[src/rtl/addr_mode_sequencer.sv]
// rtl/addr_mode_sequencer.sv - fetch/decode sequencer for MOV, MVI and LDA addressing modes
// Owns the PC and issues one register-file write per completed data instruction.
module addr_mode_sequencer #(
  parameter logic [15:0] RESET_PC = 16'h0000,
  parameter logic [2:0]  ACC_REG  = 3'd0
) (
  input  logic        clk,
  input  logic        rst,
  input  logic        halt,
  output logic        mem_req,
  output logic [15:0] mem_addr,
  input  logic        mem_ack,
  input  logic [15:0] mem_rdata,
  output logic [2:0]  rf_rd_addr,
  input  logic [15:0] rf_rd_data,
  output logic        rf_we,
  output logic [2:0]  rf_wr_addr,
  output logic [15:0] rf_wr_data,
  output logic [15:0] pc,
  output logic        busy,
  output logic        illegal
);

  typedef enum logic [2:0] {
    S_HALTED, S_FETCH, S_DECODE, S_IMM, S_ADDR, S_LOAD, S_WRITE
  } state_t;

  localparam logic [3:0] OP_MOV = 4'b1011;
  localparam logic [3:0] OP_MVI = 4'b1100;
  localparam logic [3:0] OP_LDA = 4'b1101;

  state_t      state;
  logic [15:6] ir;
  logic [15:0] ea;
  logic [15:0] data;

  // Request and address decode straight from the state register so reset drops them at once.
  assign mem_req    = (state == S_FETCH) || (state == S_IMM) ||
                      (state == S_ADDR)  || (state == S_LOAD);
  assign mem_addr   = (state == S_LOAD) ? ea : pc;
  assign busy       = (state != S_HALTED);
  assign rf_rd_addr = ir[8:6];

  always_ff @(posedge clk or posedge rst) begin
    if (rst) begin
      state      <= S_HALTED;
      pc         <= RESET_PC;
      ir         <= '0;
      ea         <= '0;
      data       <= '0;
      rf_we      <= 1'b0;
      rf_wr_addr <= '0;
      rf_wr_data <= '0;
      illegal    <= 1'b0;
    end else begin
      rf_we   <= 1'b0;
      illegal <= 1'b0;
      case (state)
        S_HALTED: begin
          if (!halt) state <= S_FETCH;
        end
        S_FETCH: begin
          if (mem_ack) begin
            ir    <= mem_rdata[15:6];
            pc    <= pc + 16'd1;
            state <= S_DECODE;
          end
        end
        S_DECODE: begin
          case (ir[15:12])
            OP_MOV: begin
              data  <= rf_rd_data;
              state <= S_WRITE;
            end
            OP_MVI:  state <= S_IMM;
            OP_LDA:  state <= S_ADDR;
            default: begin
              illegal <= 1'b1;
              state   <= halt ? S_HALTED : S_FETCH;
            end
          endcase
        end
        S_IMM: begin
          if (mem_ack) begin
            data  <= mem_rdata;
            pc    <= pc + 16'd1;
            state <= S_WRITE;
          end
        end
        S_ADDR: begin
          if (mem_ack) begin
            ea    <= mem_rdata;
            pc    <= pc + 16'd1;
            state <= S_LOAD;
          end
        end
        S_LOAD: begin
          if (mem_ack) begin
            data  <= mem_rdata;
            state <= S_WRITE;
          end
        end
        S_WRITE: begin
          rf_we      <= 1'b1;
          rf_wr_addr <= (ir[15:12] == OP_LDA) ? ACC_REG : ir[11:9];
          rf_wr_data <= data;
          state      <= halt ? S_HALTED : S_FETCH;
        end
        default: state <= S_HALTED;
      endcase
    end
  end

endmodule

[config.mk]
export PLATFORM = asap7
export DESIGN_NAME = addr_mode_sequencer
export DESIGN_NICKNAME = d
export VERILOG_FILES = /design/src/rtl/addr_mode_sequencer.sv
export SDC_FILE = /design/constraint.sdc
export NUM_CORES = 1
export LEC_CHECK = 0
export BUFFER_PORTS_ARGS = -buffer_cell BUFx2_ASAP7_75t_R
export CAP_MARGIN = 20
export CORE_MARGIN = 1
export CORE_UTILIZATION = 58
export CORNER = BC
export CTS_BUF_LIST = BUFx4_ASAP7_75t_R BUFx8_ASAP7_75t_R
export DETAILED_ROUTE_END_ITERATION = 6
export PLACE_DENSITY = 0.83
export SYNTH_ARGS = -nofsm -noshare
export SYNTH_HDL_FRONTEND = slang
export SYNTH_SLANG_ARGS = --single-unit
[constraint.sdc]
# times in ps, capacitances in fF
create_clock -name clk -period 250 [get_ports clk]
set_input_delay 25 -clock clk [delete_from_list [all_inputs] [get_ports clk]]
set_output_delay 25 -clock clk [all_outputs]
set_load 0.5 [all_outputs]
[asap7_excerpts/config.mk]
# From asap7/config.mk (excerpt)
# The design's config.mk overrides what is set with ?=.
export DONT_USE_CELLS          = *x1p*_ASAP7* *xp*_ASAP7*
export DONT_USE_CELLS          += SDF* ICG*
export MIN_ROUTING_LAYER       ?= M2
export MIN_CLK_ROUTING_LAYER   ?= M4
export MAX_ROUTING_LAYER       ?= M7
[asap7_excerpts/tech.lef]
# From asap7/lef/asap7_tech_1x_201209.lef (excerpt)
LAYER M1
  TYPE ROUTING ;
  DIRECTION VERTICAL ;
  PITCH 0.036 ;
  WIDTH 0.018 ;
END M1
LAYER M2
  TYPE ROUTING ;
  DIRECTION HORIZONTAL ;
  WIDTH 0.018 ;
  PITCH 0.045 0.036 ;
END M2
LAYER M3
  TYPE ROUTING ;
  DIRECTION VERTICAL ;
  PITCH 0.036 ;
  WIDTH 0.018 ;
END M3
LAYER M4
  TYPE ROUTING ;
  DIRECTION HORIZONTAL ;
  PITCH 0.048 ;
  WIDTH 0.024 ;
END M4
LAYER M5
  TYPE ROUTING ;
  DIRECTION VERTICAL ;
  PITCH 0.048 ;
  WIDTH 0.024 ;
END M5
LAYER M6
  TYPE ROUTING ;
  DIRECTION HORIZONTAL ;
  PITCH 0.064 ;
  WIDTH 0.032 ;
END M6
LAYER M7
  TYPE ROUTING ;
  DIRECTION VERTICAL ;
  PITCH 0.064 ;
  WIDTH 0.032 ;
  TYPE ROUTING ;
  DIRECTION VERTICAL ;
END M7
# From asap7/lef/asap7sc7p5t_28_R_1x_220121a.lef (excerpt)
SITE asap7sc7p5t
  CLASS CORE ;
  SIZE 0.054 BY 0.270 ;
END asap7sc7p5t
[asap7_excerpts/setRC.tcl]
# From asap7/setRC.tcl (excerpt)
# Resistance in kohm and capacitance in fF, per um of wire. Final timing uses extracted values instead.
set_layer_rc -layer M2 -resistance 4.62311E-02 -capacitance 1.84542E-01
set_layer_rc -layer M3 -resistance 3.63251E-02 -capacitance 1.53955E-01
set_layer_rc -layer M4 -resistance 2.03083E-02 -capacitance 1.89434E-01
set_layer_rc -layer M5 -resistance 1.93005E-02 -capacitance 1.71593E-01
set_layer_rc -layer M6 -resistance 1.18619E-02 -capacitance 1.76146E-01
set_layer_rc -layer M7 -resistance 1.25311E-02 -capacitance 1.47030E-01
set_wire_rc -signal -resistance 3.23151E-02 -capacitance 1.73323E-01
set_wire_rc -clock -resistance 5.13971E-02 -capacitance 1.44549E-01
[asap7_excerpts/cells.lib]
/* An excerpt, not the whole library; the values are those that the flow read. It holds, for a
   selection of cell families, the type with the most total area after synthesis of the first run.
   Some cells of the worst setup path after synthesis of the first run are included. Some of that
   path's arcs have their delay table, in full. Units and nominal conditions, the same in each file,
   are given once. Other cells, attributes and tables are omitted. */
/* asap7/lib/NLDM/asap7sc7p5t_AO_RVT_FF_nldm_211120.lib.gz */
library (asap7sc7p5t_AO_RVT_FF_nldm_211120) {
  delay_model : table_lookup;
  capacitive_load_unit (1,ff);
  leakage_power_unit : "1pW";
  time_unit : "1ps";
  voltage_unit : "1V";
  nom_temperature : 0;
  nom_voltage : 0.77;
  operating_conditions (PVT_0P77V_0C) {
    process : 1;
    temperature : 0;
    voltage : 0.77;
  }
  cell (AO21x1_ASAP7_75t_R) {
    area : 0.08748;
    leakage_power () {
      value : 82.0151;
    }
    pin (Y) {
      direction : output;
      function : "(A1 * A2) + (B)";
    }
    pin (A1) {
      direction : input;
      capacitance : 0.620008;
      rise_capacitance : 0.620008;
      fall_capacitance : 0.611597;
    }
    pin (A2) {
      direction : input;
      capacitance : 0.634173;
      rise_capacitance : 0.634173;
      fall_capacitance : 0.634001;
    }
    pin (B) {
      direction : input;
      capacitance : 0.634463;
      rise_capacitance : 0.626818;
      fall_capacitance : 0.634463;
    }
  }
}
/* asap7/lib/NLDM/asap7sc7p5t_INVBUF_RVT_FF_nldm_220122.lib.gz */
library (asap7sc7p5t_INVBUF_RVT_FF_nldm_211120) {
  cell (INVx1_ASAP7_75t_R) {
    area : 0.04374;
    leakage_power () {
      value : 32.6162;
    }
    pin (Y) {
      direction : output;
      function : "!A";
    }
    pin (A) {
      direction : input;
      capacitance : 0.683716;
      rise_capacitance : 0.683678;
      fall_capacitance : 0.683716;
    }
  }
}
/* asap7/lib/NLDM/asap7sc7p5t_OA_RVT_FF_nldm_211120.lib.gz */
library (asap7sc7p5t_OA_RVT_FF_nldm_211120) {
  cell (OA21x2_ASAP7_75t_R) {
    area : 0.10206;
    leakage_power () {
      value : 118.393;
    }
    pin (Y) {
      direction : output;
      function : "(A1 * B) + (A2 * B)";
    }
    pin (A1) {
      direction : input;
      capacitance : 0.618357;
      rise_capacitance : 0.61012;
      fall_capacitance : 0.618357;
    }
    pin (A2) {
      direction : input;
      capacitance : 0.64849;
      rise_capacitance : 0.64849;
      fall_capacitance : 0.648421;
    }
    pin (B) {
      direction : input;
      capacitance : 0.636321;
      rise_capacitance : 0.636321;
      fall_capacitance : 0.629252;
    }
  }
}
/* asap7/lib/NLDM/asap7sc7p5t_SIMPLE_RVT_FF_nldm_211120.lib.gz */
library (asap7sc7p5t_SIMPLE_RVT_FF_nldm_250407) {
  lu_table_template (delay_template_7x7) {
    variable_1 : input_net_transition;
    variable_2 : total_output_net_capacitance;
  }
  cell (NAND2x1_ASAP7_75t_R) {
    area : 0.08748;
    cell_leakage_power : 73.0228;
    leakage_power () {
      value : 73.0228;
    }
    pin (Y) {
      direction : output;
      function : "(!A) + (!B)";
    }
    pin (A) {
      direction : input;
      capacitance : 1.07898;
      rise_capacitance : 1.07898;
      fall_capacitance : 1.04531;
    }
    pin (B) {
      direction : input;
      capacitance : 1.08055;
      rise_capacitance : 1.07894;
      fall_capacitance : 1.08055;
    }
  }
  cell (OR4x1_ASAP7_75t_R) {
    area : 0.10206;
    pin (Y) {
      direction : output;
      function : "(A) + (B) + (C) + (D)";
      timing () {
        related_pin : "A";
        timing_sense : positive_unate;
        timing_type : combinational;
        cell_fall (delay_template_7x7) {
          index_1 ("5, 10, 20, 40, 80, 160, 320");
          index_2 ("0.72, 1.44, 2.88, 5.76, 11.52, 23.04, 46.08");
          values ( \
            "21.6998, 24.5747, 29.284, 37.2037, 51.3206, 78.2612, 131.569", \
            "22.7491, 25.6279, 30.3266, 38.2458, 52.3677, 79.3021, 132.608", \
            "25.4538, 28.3186, 33.0125, 40.9382, 55.0602, 81.9959, 135.314", \
            "30.3312, 33.297, 38.0753, 46.0905, 60.2347, 87.1943, 140.498", \
            "37.6556, 40.5978, 45.3613, 53.4889, 67.9403, 95.1434, 148.431", \
            "48.9856, 52.0806, 56.9736, 65.1252, 79.5009, 106.748, 160.398", \
            "67.2928, 70.6477, 75.931, 84.2752, 98.6505, 125.812, 179.486" \
          );
        }
      }
    }
    pin (A) {
      direction : input;
      capacitance : 0.65693;
      rise_capacitance : 0.65693;
      fall_capacitance : 0.65538;
    }
    pin (B) {
      direction : input;
      capacitance : 0.613645;
      rise_capacitance : 0.602144;
      fall_capacitance : 0.613645;
    }
    pin (C) {
      direction : input;
      capacitance : 0.612334;
      rise_capacitance : 0.599666;
      fall_capacitance : 0.612334;
    }
    pin (D) {
      direction : input;
      capacitance : 0.630443;
      rise_capacitance : 0.61667;
      fall_capacitance : 0.630443;
    }
  }
}
/* asap7/lib/NLDM/asap7sc7p5t_SEQ_RVT_FF_nldm_220123.lib */
library (asap7sc7p5t_SEQ_RVT_FF_nldm_220123) {
  lu_table_template (delay_template_7x7) {
    variable_1 : input_net_transition;
    variable_2 : total_output_net_capacitance;
  }
  cell (DFFASRHQNx1_ASAP7_75t_R) {
    area : 0.37908;
    leakage_power () {
      value : 190.671;
    }
    pin (QN) {
      direction : output;
      function : "IQN";
      timing () {
        related_pin : "CLK";
        timing_sense : non_unate;
        timing_type : rising_edge;
        cell_rise (delay_template_7x7) {
          index_1 ("5, 10, 20, 40, 80, 160, 320");
          index_2 ("0.72, 1.44, 2.88, 5.76, 11.52, 23.04, 46.08");
          values ( \
            "36.9439, 40.4758, 46.3054, 55.9834, 72.4464, 103.23, 163.707", \
            "38.459, 42.001, 47.8334, 57.5094, 74.0094, 104.727, 165.441", \
            "41.1668, 44.7092, 50.5411, 60.2201, 76.7139, 107.432, 168.159", \
            "45.1073, 48.6359, 54.4694, 64.1477, 80.6348, 111.372, 172.001", \
            "50.24, 53.786, 59.6159, 69.2883, 85.7843, 116.456, 177.253", \
            "56.9003, 60.432, 66.263, 75.9417, 92.3965, 123.158, 183.723", \
            "64.9872, 68.507, 74.3301, 83.9773, 100.474, 131.281, 191.669" \
          );
        }
      }
    }
    pin (CLK) {
      direction : input;
      capacitance : 0.503152;
      rise_capacitance : 0.503152;
      fall_capacitance : 0.502958;
    }
    pin (D) {
      direction : input;
      capacitance : 0.623429;
      rise_capacitance : 0.623429;
      fall_capacitance : 0.620511;
    }
    pin (RESETN) {
      direction : input;
      capacitance : 0.802909;
      rise_capacitance : 0.802909;
      fall_capacitance : 0.800303;
    }
    pin (SETN) {
      direction : input;
      capacitance : 1.16446;
      rise_capacitance : 1.16211;
      fall_capacitance : 1.16446;
    }
    ff (IQN,IQNN) {
      clear : "!SETN";
      clocked_on : "CLK";
      next_state : "!D";
      preset : "!RESETN";
    }
  }
}
# The excerpt's cells in the synthesized netlist of the first run
[synth_cells_by_type]
columns = ["cell_type", "n", "total_area_um2"]
rows = [
  ["DFFASRHQNx1", 82, 31.085],
  ["OA21x2", 61, 6.226],
  ["NAND2x1", 61, 5.336],
  ["AO21x1", 38, 3.324],
  ["INVx1", 50, 2.187],
  ["OR4x1", 9, 0.919],
  ["other types (23)", 119, 12.160],
  ["all cells", 420, 61.236],
]

# Slew, load and delay along the worst setup path after synthesis of the first run
# OpenSTA, ideal clock, no wires.
[synth_launch]
path_kind = "register to register"
launch_clock_arrival_ps = 0.0
[synth_arcs]
columns = ["cell_type", "arc", "edge_in_out", "input_slew_ps", "fanout", "load_cap_fF", "cell_delay_ps"]
rows = [
  ["DFFASRHQNx1", "CLK->QN", "rise->rise", 0.0, 1, 1.33, 38.4],
  ["BUFx6f", "A->Y", "rise->rise", 17.7, 10, 9.23, 18.2],
  ["INVx5", "A->Y", "rise->fall", 12.8, 9, 6.55, 8.1],
  ["OR4x1", "A->Y", "fall->fall", 9.8, 1, 1.33, 25.2],
  ["BUFx6f", "A->Y", "fall->fall", 13.1, 7, 5.11, 15.6],
  ["AO21x2", "A1->Y", "fall->fall", 7.9, 7, 4.67, 23.3],
  ["BUFx6f", "A->Y", "fall->fall", 16.0, 10, 7.38, 17.6],
  ["OR5x1", "B->Y", "fall->fall", 9.9, 1, 1.70, 32.7],
  ["XNOR2x1", "B->Y", "fall->rise", 16.6, 1, 0.62, 9.6],
]
[synth_capture]
arrival_time_ps = 188.6
t_required_ps = 234.8
setup_slack_ps = 46.2

==> impl_metrics.json, run 1 <==
{
  "outcome": "completed",
  "syn_avg_cell_area_um2": 0.1458,
  "ios": 94,
  "path_class": "flip-flop to output pin",
  "cts_buffers": 9,
  "gp_congestion": 0.5448,
  "period_share_pct": 96.32,
  "p_switching_uw": 906.5,
  "start_util_pct": 60.06,
  "clkLatencyLatePin_ps": 48,
  "die_w_um": 12.28,
  "layout_common_cells": "BUFx2, DFFASRHQNx1, TIEHIx1, NAND2x1, OA21x2",
  "yosysTopAreaCell": "DFFASRHQNx1",
  "pwr-share-clk_pct": 12.0,
  "timing.fmax_mhz": 4153,
  "clock_sinks": 82,
  "setup-violations-final": 0,
  "min_period_ps": 240.8,
  "critical_path_required_ps": 225,
  "vias": 4357,
  "grt_pass1_wl_um": 1977,
  "tightest_slew_ps": 158.8,
  "grt_start_max_net_pins": 83,
  "peakVddDrop_mv": 11.45,
  "cts_tree": "built",
  "combPwrFrac_pct": 47.2,
  "holdCritPathClass": "primary input to async pin",
  "area_growth_pct": 23.50,
  "p_sw_share_pct": 35.13,
  "cap_violations": 0,
  "reg2reg_from": "state[0]",
  "drt_iter0_drc": 126,
  "r2r-end": "pc[8]",
  "yosys-top-cells-area": "DFFASRHQNx1, OA21x2, NAND2x1",
  "grt_pass1_vias": 4129,
  "yosys_warnings": 1,
  "clockBufferDepth": 2,
  "wl_per_cell_um": 1.767,
  "synth_cells": 420,
  "track_usage_pct": 10.16,
  "place_hpwl_um": 886.8,
  "yosys.area.top_type_share_pct": 50.76,
  "dpl_cell_area_um2": 72.51,
  "layout.nets": 643,
  "ys_ff_latch": 82,
  "start_kind": "flip-flop",
  "maxSlewViolCount": 0,
  "rows": 37,
  "clock_skew_ps": 3.422,
  "leakage_nw": 37.31,
  "r2r_slack_ps": 35,
  "ys_types": 29,
  "vias_per_cell": 6.351,
  "p_seq_share_pct": 40.8,
  "fin_area_um2": 75.63,
  "hold_viol_final": 0,
  "reg2reg_depth": 5,
  "ant_nets": 0,
  "path_clk_slew_ps": 18,
  "endpoint_kind": "output pin",
  "relSlewSlack_pct": 50.38,
  "drt_wl_total_um": 1212,
  "drc": 0,
  "ys_seq_area_share_pct": 50.76,
  "antenna_cells": 0,
  "power_density_mw_per_mm2": 34120,
  "core-area_um2": 102.0,
  "first_pass_iters": 4,
  "tns_ps": 0,
  "htree_levels": 3,
  "p_int_mw": 1.674,
  "crit_arrival_ps": 216,
  "final_common_cell": "BUFx2",
  "netlist_area_um2": 61.24,
  "drive_gt1_share_pct": 38.40,
  "root_buffer": "BUFx4",
  "grt_overflow": 0,
  "cp_max_fo": 32,
  "dieArea_um2": 150.7,
  "port_buffers": 93,
  "die_h_um": 12.28
}
==> synth_stat cells <==
cell type and instances:
BUFx3 1, AO31x2 1, XNOR2x2 7, OR2x2 1
OR4x1 9, AND4x1 2, OA211x2 1, BUFx2 22
OR3x1 10, OAI21x1 2, NOR2x1 18, NAND2x1 61
AOI211x1 1, AO21x2 1, OR5x1 5, NOR3x1 1
INVx5 1, OAI22x1 3, AND2x2 22, XOR2x2 1
TIEHIx1 1, BUFx6f 3, AOI21x1 2, OA21x2 61
DFFASRHQNx1 82, AO21x1 38, XNOR2x1 6, AND3x1 7
INVx1 50
==> stage by stage <==
step           setup slack (ps)  instances  utilization [%]  total power [mW]  hold WS [ps]
4_1_cts                  0.8404        685            74.07             2.585         3.476
2_1_floorplan             46.17        501                -             1.997         29.88
3_3_place_gp              32.46        651            71.11             2.250         38.69
5_1_grt                 -0.8102        686            74.17             2.674         1.723
6_report                  9.188        686            74.17             2.581         1.415
3_5_place_dp              28.66        651            71.11             2.271         38.93
==> layout make-up <==
cell class,count,area [um^2]
Clock inverter,4,0.3062
Multi-Input combinational cell,260,25.69
Tap cell,74,2.158
Sequential cell,82,31.08
Tie cell,82,3.587
Inverter,51,2.318
Clock buffer,12,1.371
Timing Repair Buffer,121,9.113
Fill cell,524,26.33
==> power by group through the flow <==
stage	combinational [mW]	clock, mW	sequential, mW
after floorplan	0.965	0	1.03
after global placement	1.18	0	1.07
after detailed placement	1.20	0	1.07
after CTS	1.22	0.313	1.05
after global routing	1.28	0.329	1.07
final	1.22	0.310	1.05
==> worst max-delay path by stage <==
stage | cells after the start | to | startpoint
global route | 6 | mem_addr[11] | state[2]
CTS | 6 | mem_addr[8] | state[2]
finish | 6 | mem_addr[6] | state[2]
detailed placement | 5 | pc[8] | state[0]
floorplan | 8 | pc[14] | state[0]
global placement | 5 | pc[8] | state[0]
==> per-layer routing <==
metal / track usage [%] / up-vias / wire length [um] / share of wire, %
M7: 0 / - / 0 / 0
M6: 0 / 0 / 0 / 0
M5: 3.271 / 0 / 53 / 4.4
M4: 3.005 / 65 / 146 / 12
M3: 20.54 / 301 / 614 / 51
M2: 23.25 / 2352 / 399 / 33
M1: - / 1639 / - / -
==> state kept, by name (all words and copies together), names as in the netlist, 3 cells and up <==
| name | cells |
|---|---|
| ea | 16 |
| data | 16 |
| state | 3 |
| rf_wr_data | 16 |
| rf_wr_addr | 3 |
| ir | 10 |
| pc | 16 |
==> kinds of logic after synthesis <==
logic type,count (synthesis),synth area share [%]
xor gates and xnor gates,14,3.810
and+or+nand+nor,136,20.05
buffers and inverters,77,7.214
AOI/OAI and AO/OA,110,18.10
other,1,0.07143
DFF,82,50.76
==> worst max-delay path, stage by stage (launching register included) <==
cell and delay (ps):
DFFASRHQNx1 52, INVx2 18, AND3x1 21, BUFx4f 31
NAND2x1 11, OA21x2 15, BUFx2 13
==> repair_timing <==
action | 4_1_cts | 5_1_grt
gates resized for setup | 1 | 2
endpoints found under the setup margin | 16 | 16
endpoints found under the hold margin | 27 | 5
pin swaps | 0 | 0
hold buffers | 17 | 1
setup buffers | 1 | 0
No activity file was read; power rests on OpenSTA's default activity.
==> inputs of run 2 (changes only) <==
- CORE_ASPECT_RATIO: default -> 1.25
==> impl_metrics.json, run 2 (same netlist as run 1, synthesis figures left out) <==
{
  "r2r-end": "pc[10]",
  "place_hpwl_um": 916.6,
  "ios": 94,
  "path_buf_inv": 3,
  "fin_area_um2": 75.77,
  "relSlewSlack_pct": 70.05,
  "start_util_pct": 59.17,
  "wl_per_cell_um": 1.778,
  "outcome": "completed",
  "clock_skew_ps": 2.984,
  "grt_overflow": 0,
  "port_buffers": 93,
  "core-area_um2": 103.5,
  "dpl_cell_area_um2": 73.00,
  "r2r_slack_ps": 37,
  "power_density_mw_per_mm2": 33660,
  "cap_violations": 0,
  "timing.fmax_mhz": 4224,
  "peakVddDrop_mv": 11.45,
  "maxSlewViolCount": 0,
  "dieArea_um2": 150.9,
  "m4_usage_pct": 2.504,
  "gp_congestion": 0.5617,
  "period_share_pct": 94.70,
  "grt_start_max_net_pins": 62,
  "path_clk_slew_ps": 18,
  "die_w_um": 11.19,
  "rsz0062_at_grt": "no",
  "cp_slowest_stage_delay_ps": 44,
  "min_period_ps": 236.8,
  "cp_cell_sequence": "BUFx3 > AND3x4 > BUFx6f > NAND2x1 > OA21x2 > BUFx2",
  "antenna_cells": 0,
  "clkLatencyLatePin_ps": 47,
  "wl_m2_um": 409,
  "wl_m3_um": 655,
  "root_buffer": "BUFx4",
  "vias": 4393,
  "leakage_nw": 37.22,
  "clockBufferDepth": 2,
  "rows": 42,
  "area_growth_pct": 23.74,
  "cts_tree": "built",
  "clock_sinks": 82,
  "layout.nets": 643,
  "grtUsagem3_pct": 22.05,
  "drt_wl_total_um": 1236,
  "die_h_um": 13.49,
  "critPathTopFamily": "buffers and inverters",
  "globalRoutem2Util_pct": 22.19,
  "path_class": "flip-flop to output pin",
  "track_usage_pct": 10.33,
  "vias_per_cell": 6.321,
  "grt.busiest_layer": "M2",
  "crit_cells": 6,
  "tns_ps": 0,
  "reg2reg_depth": 5,
  "grt_pass1_wl_um": 1991,
  "drive_gt1_share_pct": 38.46,
  "htree_levels": 3,
  "dr_wl_m4_um": 124,
  "tightest_slew_ps": 95.85,
  "holdCritPathClass": "primary input to async pin",
  "final_common_cell": "BUFx2",
  "cts_setup_buffers": 0,
  "ant_nets": 0,
  "critical_path_required_ps": 225,
  "drt_iter0_drc": 77,
  "hold_viol_final": 0,
  "drc": 0,
  "first_pass_iters": 3,
  "cp_max_fo": 24,
  "setup-violations-final": 0,
  "crit_arrival_ps": 212,
  "cp_slowest_cell": "DFFASRHQNx1",
  "layout_common_cells": "BUFx2, DFFASRHQNx1, TIEHIx1, NAND2x1, OA21x2",
  "cts_buffers": 9,
  "grt_pass1_vias": 4125,
  "endpoint_kind": "output pin",
  "reg2reg_from": "state[0]",
  "start_kind": "flip-flop"
}
run 2: cell count changes in the layout (fill, tap and decap cells not counted), sizes merged:
cell	before	now
INV	55	57
BUF	133	130
run 2: metrics by stage:
step	hold slack, ps	setup slack (ps)	power, mW	util, %	cells
2_1_floorplan	29.88	46.17	1.997	-	501
5_1_grt	1.724	2.940	2.639	73.22	695
3_5_place_dp	39.17	43.25	2.287	70.54	662
3_3_place_gp	39.30	46.77	2.266	70.54	662
6_report	0.5287	13.24	2.550	73.22	695
4_1_cts	2.702	4.632	2.552	73.11	695
run 2: final cells by class:
class                           count  area (um^2)
Tap cell                           84        2.449
Timing Repair Buffer              121        9.200
Clock inverter                      6       0.4082
Multi-Input combinational cell    260        25.81
Tie cell                           82        3.587
Fill cell                         556        27.72
Inverter                           51        2.318
Clock buffer                        9       0.9185
Sequential cell                    82        31.08
run 2: worst register-to-register path, stage by stage, from the launching register on:
cell and delay, ps:
DFFASRHQNx1 55, BUFx3 26, OR3x1 24, AO21x2 33, OR5x1 40, XNOR2x2 22
run 2: what timing repair did:
action                                 4_1_cts  5_1_grt
hold buffers                                18        0
gates resized for setup                      1        2
endpoints found under the hold margin       48        0
setup endpoints to repair                   14       11
run 2: worst max-delay path by stage:
stage                  start      endpoint
floorplan           state[0]        pc[14]
global placement    state[0]         pc[8]
detailed placement  state[0]         pc[8]
CTS                 state[2]  mem_addr[12]
global route        state[1]  mem_addr[12]
finish              state[1]   mem_addr[5]
run 2: where the power goes:
group	internal [mW]	leakage [nW]	switching [mW]
Sequential	0.851	9.82	0.203
Combinational	0.688	26.5	0.542
Clock	0.0966	0.946	0.170
run 2: metal layers:
| metal | vias to the layer above | share of wire, % |
|---|---|---|
| M3 | 300 | 53 |
| M5 | 0 | 3.7 |
| M1 | 1635 | - |
| M7 | - | 0 |
| M4 | 56 | 10 |
| M2 | 2402 | 33 |
| M6 | 0 | 0 |
==> inputs of run 3 (changes only) <==
- CORE_UTILIZATION: 58 -> 25
- PLACE_DENSITY: 0.83 -> 0.43
==> impl_metrics.json, run 3 (same netlist as run 1, synthesis figures left out) <==
{
  "outcome": "completed",
  "p_seq_share_pct": 40.3,
  "maxSlewViolCount": 0,
  "m4_usage_pct": 1.554,
  "drt_wl_total_um": 1463,
  "area_growth_pct": 26.33,
  "r2r_slack_ps": 37,
  "layout_common_cells": "BUFx2, DFFASRHQNx1, TIEHIx1, NAND2x1, OA21x2",
  "cts_tree": "built",
  "reg2reg_from": "state[0]",
  "endpoint_kind": "output pin",
  "r2r-end": "pc[8]",
  "hold_path_depth": 3,
  "cp_max_fo": 32,
  "power_density_mw_per_mm2": 33540,
  "gp_congestion": 0.5155,
  "grt_start_max_net_pins": 37,
  "root_buffer": "BUFx4",
  "globalRoutem2Util_pct": 12.42,
  "antenna_cells": 0,
  "drive_gt1_share_pct": 38.24,
  "final_cells": 740,
  "combPwrFrac_pct": 47.3,
  "layout.nets": 644,
  "core-area_um2": 240.7,
  "dp_cells": 707,
  "final_common_cell": "BUFx2",
  "wl_per_cell_um": 1.977,
  "grt.busiest_layer": "M2",
  "path_class": "flip-flop to output pin",
  "clkLatencyLatePin_ps": 48,
  "dieArea_um2": 311.9,
  "p_int_mw": 1.690,
  "min_period_ps": 237.9,
  "period_share_pct": 95.14,
  "die_h_um": 19.50,
  "die_w_um": 16.00,
  "drt_iter0_drc": 109,
  "hold_path_end": "ea[4]",
  "hold_start": "mem_rdata[4]",
  "fin_area_um2": 77.36,
  "vias": 4400,
  "place_ws_ps": 41.76,
  "first_pass_iters": 3,
  "leakage_nw": 37.53,
  "rsz0062_at_grt": "no",
  "clock_skew_ps": 2.951,
  "track_usage_pct": 5.827,
  "ant_nets": 0,
  "cap_violations": 0,
  "timing.fmax_mhz": 4204,
  "grt_overflow": 0,
  "multi_input_area_um2": 25.69,
  "grt_pass1_vias": 4217,
  "reg2reg_depth": 5,
  "critical_path_required_ps": 225,
  "clockBufferDepth": 2,
  "htree_levels": 3,
  "final.fill_count": 1208,
  "drc": 0,
  "port_buffers": 93,
  "relSlewSlack_pct": 65.17,
  "layout_setup_ws_ps": 12.14,
  "start_util_pct": 25.44,
  "vias_per_cell": 5.946,
  "place_hpwl_um": 1074,
  "dpl_cell_area_um2": 74.37,
  "grtUsagem3_pct": 12.00,
  "grt_pass1_wl_um": 2270,
  "tns_ps": 0,
  "ios": 94,
  "rows": 64,
  "cts_buffers": 9,
  "regArea_um2": 31.08,
  "peakVddDrop_mv": 5.318,
  "setup-violations-final": 0,
  "p_switching_uw": 904.1,
  "clock_sinks": 82,
  "path_clk_slew_ps": 18,
  "crit_arrival_ps": 213,
  "holdCritPathClass": "primary input to flip-flop",
  "pwr-share-clk_pct": 12.4,
  "hold_viol_final": 0,
  "p_sw_share_pct": 34.85,
  "tightest_slew_ps": 111.5,
  "start_kind": "flip-flop"
}
[run 3: changes by cell type in the layout (fill, tap and decap cells not counted)]
cell	delta
INVx3	-1
INVx1	+1
BUFx3	+1
AND3x1	+1
BUFx8	+3
BUFx4	+1
INVx4	-1
INVx2	-3
AND3x4	-1
[run 3: power by group through the flow]
stage	Combinational (mW)	Sequential, mW	Clock, mW
2_1_floorplan	0.965	1.03	0
3_3_place_gp	1.23	1.06	0
3_5_place_dp	1.23	1.06	0
4_1_cts	1.24	1.05	0.330
5_1_grt	1.30	1.06	0.342
6_report	1.23	1.05	0.321
[run 3: cell type report]
cell class | instances | share of cell area [%]
Clock buffer | 13 | 1.998
Clock inverter | 2 | 0.1696
Inverter | 51 | 2.978
Multi-Input combinational cell | 260 | 33.21
Sequential cell | 82 | 40.18
Tap cell | 128 | 4.825
Tie cell | 82 | 4.636
Timing Repair Buffer | 122 | 12.01
[run 3: timing repair]
item,in CTS,in global routing
endpoints found under the hold margin,48,0
gates resized for setup,0,0
hold buffers,18,0
setup buffers,0,0
[run 3: critical path, stage by stage (launching register included)]
cell	delay [ps]
DFFASRHQNx1	47
INVx1	24
AND3x1	23
BUFx6f	24
NAND2x1	13
OA21x2	16
BUFx2	13
[run 3: how the worst max path moves through the flow]
stage                   from  slack (ps)     endpoint  cells past startpoint
finish              state[2]          12  mem_addr[7]                      6
global route        state[2]           5  mem_addr[8]                      6
CTS                 state[2]          12  mem_addr[7]                      6
detailed placement  state[0]          42        pc[8]                      5
global placement    state[0]          43        pc[8]                      5
floorplan           state[0]          46       pc[14]                      8
[run 3: metrics by stage]
stage | utilization (%) | power, mW | hold WS [ps]
floorplan | - | 1.997 | 29.88
global placement | 30.89 | 2.289 | 39.62
detailed placement | 30.89 | 2.291 | 39.43
CTS | 32.13 | 2.620 | 1.369
global route | 32.13 | 2.703 | 0.9437
finish | 32.13 | 2.595 | 3.886
[run 3: layer usage]
layer	wire [um]	share of wire [%]	vias up
M3	739	51	208
M1	-	-	1641
M5	75	5.1	0
M2	572	39	2482
M7	0	0	-
M6	0	0	0
M4	76	5.2	69
